===== config.mk =====
export PLATFORM = asap7
export DESIGN_NAME = writeback_regfile
export DESIGN_NICKNAME = d
export VERILOG_FILES = /design/src/rtl/writeback_regfile.sv
export SDC_FILE = /design/constraint.sdc
export NUM_CORES = 2
export LEC_CHECK = 0
export ABC_AREA = 1
export BUFFER_PORTS_ARGS = -buffer_cell BUFx2_ASAP7_75t_R
export CORE_ASPECT_RATIO = 1.25
export CORE_UTILIZATION = 45
export CORNER = BC
export CTS_CLUSTER_SIZE = 28
export DETAILED_ROUTE_END_ITERATION = 10
export GPL_TIMING_DRIVEN = 0
export PLACE_DENSITY = 0.6
export SYNTH_ARGS = -nofsm -noshare
export SYNTH_HDL_FRONTEND = slang
export SYNTH_SLANG_ARGS = --single-unit

===== constraint.sdc =====
# times in ps, capacitances in fF
create_clock -name clock_i -period 245 [get_ports clock_i]
set_input_delay 49 -clock clock_i [delete_from_list [all_inputs] [get_ports clock_i]]
set_output_delay 49 -clock clock_i [all_outputs]
set_load 1 [all_outputs]

===== src/rtl/writeback_regfile.sv =====
// Architectural register file plus busy scoreboard, fed by the two writeback FIFO dequeue ports.
// Four registered read ports see same-edge writes and busy updates (write-first bypass).
module writeback_regfile #(
    parameter int NUM_REGS   = 32,
    parameter int DATA_WIDTH = 16
) (
    input  logic                  clock_i,
    input  logic                  reset_i,
    input  logic                  enableA_i,
    input  logic [4:0]            AddressA_i,
    input  logic [DATA_WIDTH-1:0] DataA_i,
    input  logic [1:0]            statusA_i,
    input  logic                  enableB_i,
    input  logic [4:0]            AddressB_i,
    input  logic [DATA_WIDTH-1:0] DataB_i,
    input  logic [1:0]            statusB_i,
    input  logic                  allocA_i,
    input  logic [4:0]            allocAddrA_i,
    input  logic                  allocB_i,
    input  logic [4:0]            allocAddrB_i,
    input  logic [4:0]            readAddr0_i,
    input  logic [4:0]            readAddr1_i,
    input  logic [4:0]            readAddr2_i,
    input  logic [4:0]            readAddr3_i,
    output logic [DATA_WIDTH-1:0] readData0_o,
    output logic [DATA_WIDTH-1:0] readData1_o,
    output logic [DATA_WIDTH-1:0] readData2_o,
    output logic [DATA_WIDTH-1:0] readData3_o,
    output logic                  readBusy0_o,
    output logic                  readBusy1_o,
    output logic                  readBusy2_o,
    output logic                  readBusy3_o,
    output logic [1:0]            status_o,
    output logic                  busyAny_o,
    output logic [7:0]            wbCount_o
);

    logic [DATA_WIDTH-1:0] regs [NUM_REGS];
    logic [NUM_REGS-1:0]   busy;
    logic [NUM_REGS-1:0]   clr_mask;
    logic [NUM_REGS-1:0]   set_mask;
    logic [NUM_REGS-1:0]   busy_next;
    logic [1:0]            status_q;
    logic [7:0]            wb_count;

    logic [4:0]            raddr   [4];
    logic [DATA_WIDTH-1:0] rd_next [4];
    logic                  rb_next [4];
    logic [DATA_WIDTH-1:0] rd_q    [4];
    logic                  rb_q    [4];

    assign raddr[0] = readAddr0_i;
    assign raddr[1] = readAddr1_i;
    assign raddr[2] = readAddr2_i;
    assign raddr[3] = readAddr3_i;

    // Set is applied after clear so a same-edge alloc keeps the register busy.
    always_comb begin
        clr_mask = '0;
        set_mask = '0;
        if (enableA_i) clr_mask[AddressA_i] = 1'b1;
        if (enableB_i) clr_mask[AddressB_i] = 1'b1;
        if (allocA_i)  set_mask[allocAddrA_i] = 1'b1;
        if (allocB_i)  set_mask[allocAddrB_i] = 1'b1;
        busy_next = (busy & ~clr_mask) | set_mask;
    end

    always_comb begin
        for (int unsigned p = 0; p < 4; p++) begin
            if (enableB_i && (AddressB_i == raddr[p]))
                rd_next[p] = DataB_i;
            else if (enableA_i && (AddressA_i == raddr[p]))
                rd_next[p] = DataA_i;
            else
                rd_next[p] = regs[raddr[p]];
            rb_next[p] = busy_next[raddr[p]];
        end
    end

    // Port B is written last so it wins an address collision with port A.
    always_ff @(posedge clock_i) begin
        if (reset_i) begin
            for (int unsigned i = 0; i < NUM_REGS; i++)
                regs[i] <= '0;
        end else begin
            if (enableA_i) regs[AddressA_i] <= DataA_i;
            if (enableB_i) regs[AddressB_i] <= DataB_i;
        end
    end

    always_ff @(posedge clock_i) begin
        if (reset_i) begin
            busy     <= '0;
            status_q <= '0;
            wb_count <= '0;
        end else begin
            busy     <= busy_next;
            wb_count <= wb_count + 8'(enableA_i) + 8'(enableB_i);
            if (enableB_i)
                status_q <= statusB_i;
            else if (enableA_i)
                status_q <= statusA_i;
        end
    end

    always_ff @(posedge clock_i) begin
        if (reset_i) begin
            for (int unsigned p = 0; p < 4; p++) begin
                rd_q[p] <= '0;
                rb_q[p] <= 1'b0;
            end
        end else begin
            for (int unsigned p = 0; p < 4; p++) begin
                rd_q[p] <= rd_next[p];
                rb_q[p] <= rb_next[p];
            end
        end
    end

    assign readData0_o = rd_q[0];
    assign readData1_o = rd_q[1];
    assign readData2_o = rd_q[2];
    assign readData3_o = rd_q[3];
    assign readBusy0_o = rb_q[0];
    assign readBusy1_o = rb_q[1];
    assign readBusy2_o = rb_q[2];
    assign readBusy3_o = rb_q[3];
    assign status_o    = status_q;
    assign busyAny_o   = |busy;
    assign wbCount_o   = wb_count;

endmodule


# Word-level counts from Yosys, hierarchy flattened
# Memories as Yosys holds them, arrays and structs flattened.
# Cells that the tools add are included.
# totals
regBits	42
mem_bits_rw	580
inputBits	82
output_inout_bits	79
wordCells	110
n_memories	3
# classes
add_sub_neg	2
magnitude_cmp	12
eq_ne	8
mux	53
bitwise_logic	13
reduce_logical	16
# mem_list
name	depth	width	read_ports	rd_clocked_by_memory_dff	write_ports	line	source
regs	32	16	4	0	32	38	logic [DATA_WIDTH-1:0] regs [NUM_REGS];
rd_q	4	16	4	0	4	49	logic [DATA_WIDTH-1:0] rd_q [4];
rb_q	4	1	4	0	4	50	logic rb_q [4];
# ops
cell	n
16-bit 2-to-1 mux	14
32-bit 2-to-1 mux	4
32-bit bitwise OR	3
5-bit by 6-bit < comparator with 1-bit output, second input constant	8
5-bit == test	8
32-bit bitwise AND	1
32-bit NOT	1
16-bit OR reduction	2
32-bit OR reduction	1
1-bit 2-to-1 mux	23
1-bit binary-select mux with 5-bit select	4
1-bit demux with 5-bit select	4
5-bit by 1-bit >= comparator with 1-bit output, second input constant	4
8-bit by 1-bit adder with 8-bit output	2
1-bit logical AND	12
5-bit 2-to-1 mux	2
1-bit bitwise OR	8
2-bit 2-to-1 mux	2
2-bit nonzero test	1

# Longest topological paths before layout
# logic_depth
depth_word	13
ltp_mapped	13
ltp_nobuf	12

# Least setup slack after synthesis
# No wires, ideal clock.
# synth_timing
path_kind	input to register
from	input port AddressA_i[1]
to	memory rb_q[0][0]
setup_ps	15.3
arrival_ps	209.6
required_time_ps	229.7
path_slack_ps	20.0
path_stages	13
path_buffers	2
path_cell_list	BUFx6f -> NAND2x2 -> NOR2x2 -> INVx3 -> BUFx6f -> OAI21x1 -> OAI21x1 -> OAI21x1 -> OAI21x1 -> NOR2x1 -> OAI21x1 -> OAI21x1 -> NOR2x2
# synth_rtl
element	line	source
start: declaration	10	input logic [4:0] AddressA_i,
end: declaration	50	

# Final worst setup path
# layout_timing
from	register busy[6]
to	output port busyAny_o
# layout_via
elab_chain_cells	1
# layout_lines
element	line	source
start: declaration	39	logic [NUM_REGS-1:0] busy;
start signal: assignment	97	busy <= busy_next;
32-bit OR reduction	129	assign busyAny_o = |busy;
end: declaration	34	output logic busyAny_o,
# No other way between the ends.

==> results.ini <==
[synth]
async_reset_ff_share_pct=0
synth_area_sq_um=802
avgSynthCellArea_sq_um=0.109
synth_ff_type=DFFHQNx1
ys_seq_area_share_pct=22.6
synth_nets=7433
synth_cells=7350
yosys.cell_types.count=47
ys_ff_latch=622
yosysWarnings=1

[worst_hold_path]
hold_path.class=primary input to flip-flop

[grt]
grt_pass1_wl_microns=71500
grt.total_usage_pct=34.5
grt_pass1_vias=72500
grt-ovfl-total=0
grt_max_degree=26

[detailed_routing]
dr.first_iter.drc_count=3993
drc_errors=0
drt-total-wl_microns=59700
antenna_left=0
num_vias=95300
vias_per_cell=11.9
post_drt_wl_per_cell_microns=7.48
drt-pass1-iter-count=6

[sta]
finalWorstSetupSlack_ps=-35.7
hold_viol=0
relSlewSlack_pct=50.8
fin_tns_setup_ps=-619
finClkSkew_ps=11.6
setup_viol=53
min_period_ps=281
whs_ps=8.92
fin_crit_sh_pct=115
drv_slew=0
rsz0062_at_grt=true
worstMarginPinSlew_ps=157
fmax_mhz=3560

[floorplan]
die_h_microns=49.2
row_count=174
initial_utilization_pct=45.3
die_w_microns=39.8
dieArea_sq_mm=0.00196
core-area_sq_mm=0.00177
io_pins=161

[outcome]
run_status=complete, but fails checks
violations=negative setup slack

[power_and_ir_drop]
power_density_mw_per_mm2=14200
leakage_uw=0.522
peakVddDrop_uv=12700
power.total_uw=12000

[clocking]
worstSkewPairLatency_ps=80
tritoncts=built
clk_pin_slew_worst_paths_ps=18
clock-root-buffer=BUFx16f
clock-sinks=622
cts_buffer_depth=3
cts_buffers=35
htree_levels=2

[final_layout]
insertedDiodeCount=0
num-nets-final=7611
drive_gt1_share_pct=25.5
areaGrowthSynthToFinish_pct=5.26

[place]
gp_congestion=1.03
port_buffers=132
dp_hpwl_microns=44800

[worst_setup_path]
start_kind=flip-flop
end_kind=output port
max_stage_delay_ps=39
path_delay_family=simple AND/OR/NAND/NOR gates
slowest_stage=DFFHQNx1
cp_max_fo=2
cp_data_required_time_ps=196
path_buf_inv=2
crit_path_frequent_cell=OR4x1
cp_data_arrival_time_ps=232
crit_chain=INVx2, OR4x1, OR5x1, OR4x1, BUFx3
critical_path_class=flip-flop to output port

[flow_run]
maxCapViolCount=0

-- where the power goes --
group	internal, uW	total, uW	leakage (uW)	switching, uW
clock	2190	3770	0.0191	1580
combinational	1360	3970	0.402	2610
sequential	4000	4240	0.101	236
-- cell usage in the layout (no fill, tap or decap), types with 194 or more instances in the layout --
cell / Yosys / final
INVx1: 662 / 660
AND3x1: 329 / 329
BUFx2: 622 / 759
NOR2x1: 216 / 216
AO221x1: 271 / 271
NAND2x1: 352 / 352
OAI21x1: 402 / 402
DFFHQNx1: 622 / 622
AO21x1: 2154 / 2154
AND2x2: 194 / 194
OA21x2: 557 / 557
AOI21x1: 332 / 332
-- worst register-to-register path: stages, from the launching register on --
cell      delay [ps]
DFFHQNx1          60
AO21x1            31
AO21x1            16
AND3x1            13
NOR2x1            14
AOI21x1           18
AOI21x1           22
OAI21x1           22
AOI21x1           13
-- synthesized netlist by cell type (3+ instances only) --
| master | count | area share, % |
|---|---|---|
| AO21x1 | 2154 | 24 |
| INVx1 | 662 | 3.6 |
| BUFx2 | 622 | 5.7 |
| DFFHQNx1 | 622 | 23 |
| OA21x2 | 557 | 7.1 |
| OAI21x1 | 402 | 5.8 |
| NAND2x1 | 352 | 3.8 |
| AOI21x1 | 332 | 4.8 |
| AND3x1 | 329 | 3.6 |
| AO221x1 | 271 | 4.9 |
| NOR2x1 | 216 | 2.4 |
| AND2x2 | 194 | 2.1 |
| AO32x1 | 126 | 1.8 |
| BUFx3 | 107 | 1.2 |
| AOI22x1 | 49 | 0.89 |
| NOR2x2 | 44 | 0.80 |
| OA22x2 | 36 | 0.65 |
| AO22x1 | 29 | 0.47 |
| NAND2x2 | 29 | 0.53 |
| AND4x1 | 23 | 0.29 |
| XNOR2x2 | 22 | 0.44 |
| INVx2 | 19 | 0.14 |
| XOR2x2 | 18 | 0.36 |
| BUFx6f | 15 | 0.27 |
| NOR3x1 | 15 | 0.30 |
| OAI22x1 | 12 | 0.22 |
| AO31x2 | 11 | 0.32 |
| AND3x4 | 10 | 0.25 |
| INVx3 | 9 | 0.082 |
| OR3x1 | 8 | 0.087 |
| NAND3x1 | 7 | 0.14 |
| OR5x1 | 7 | 0.10 |
| AND2x4 | 6 | 0.11 |
| OA211x2 | 6 | 0.087 |
| INVx4 | 4 | 0.044 |
| AND3x2 | 3 | 0.038 |
| AND5x1 | 3 | 0.044 |
| AOI221x1 | 3 | 0.076 |
| BUFx5 | 3 | 0.044 |
| OR4x1 | 3 | 0.038 |
-- metal layers --
layer / GRT usage [%] / routed length, microns
M6: 7.63 / 2420
M5: 33.8 / 10100
M7: 4.72 / 1160
M3: 55.0 / 21700
M2: 50.5 / 12400
M4: 28.5 / 12000
-- path summary, 6_finish.rpt --
| path | from | to | slack (ps) | cells past startpoint |
|---|---|---|---|---|
| hold reg to reg | wbCount_o[2] | wbCount_o[2] | 46 | 2 |
| setup / recovery | busy[6] | busyAny_o | -36 | 5 |
| setup reg to reg | regs[4][11] | rd_q[3][11] | 22 | 8 |
| hold / removal | DataA_i[9] | regs[17][9] | 9 | 4 |
-- registers in the layout, indices dropped and copies added (netlist names) --
register,count
regs,512
status_o,2
wbCount_o,8
rd_q,64
busy,32
rb_q,4
-- kinds of logic after synthesis --
kind of cell | after synthesis | synth area share [%]
compound gates | 3988 | 50.8
xor+xnor | 40 | 0.800
fa+ha+maj | 1 | 0.0255
buf+inv | 1447 | 11.1
flops | 622 | 22.6
simple gates | 1252 | 14.7
-- timing repair --
| action | 4_1_cts | 5_1_grt |
|---|---|---|
| setup buffers | 2 | 0 |
| endpoints found under the hold margin | 3 | 0 |
| hold buffers | 8 | 0 |
| endpoints found under the setup margin | 1 | 10 |
| pin swaps | 3 | 2 |
| gates resized for setup | 1 | 8 |
-- final cells by class --
class                           instances  area, sq um
Fill cell                           10100          927
Multi-Input combinational cell       5281          531
Sequential cell                       622          181
Buffer                                750         57.7
Inverter                              696         31.3
Clock buffer                           47         17.6
Tap cell                              436         12.7
Timing Repair Buffer                  142         10.4
Clock inverter                         12         1.39
-- metrics by stage --
stage                     setup slack, ps  cell area, sq um  utilization, %  instances
after floorplan                      20.0               802               -       7350
after global placement              -77.2               824            46.5       7918
after detailed placement            -78.8               824            46.5       7918
after CTS                           -44.1               844            47.7       7987
after global routing                -36.2               844            47.7       7986
final                               -35.7               844            47.7       7986
Note: power is estimated with default switching activity, not from simulation.
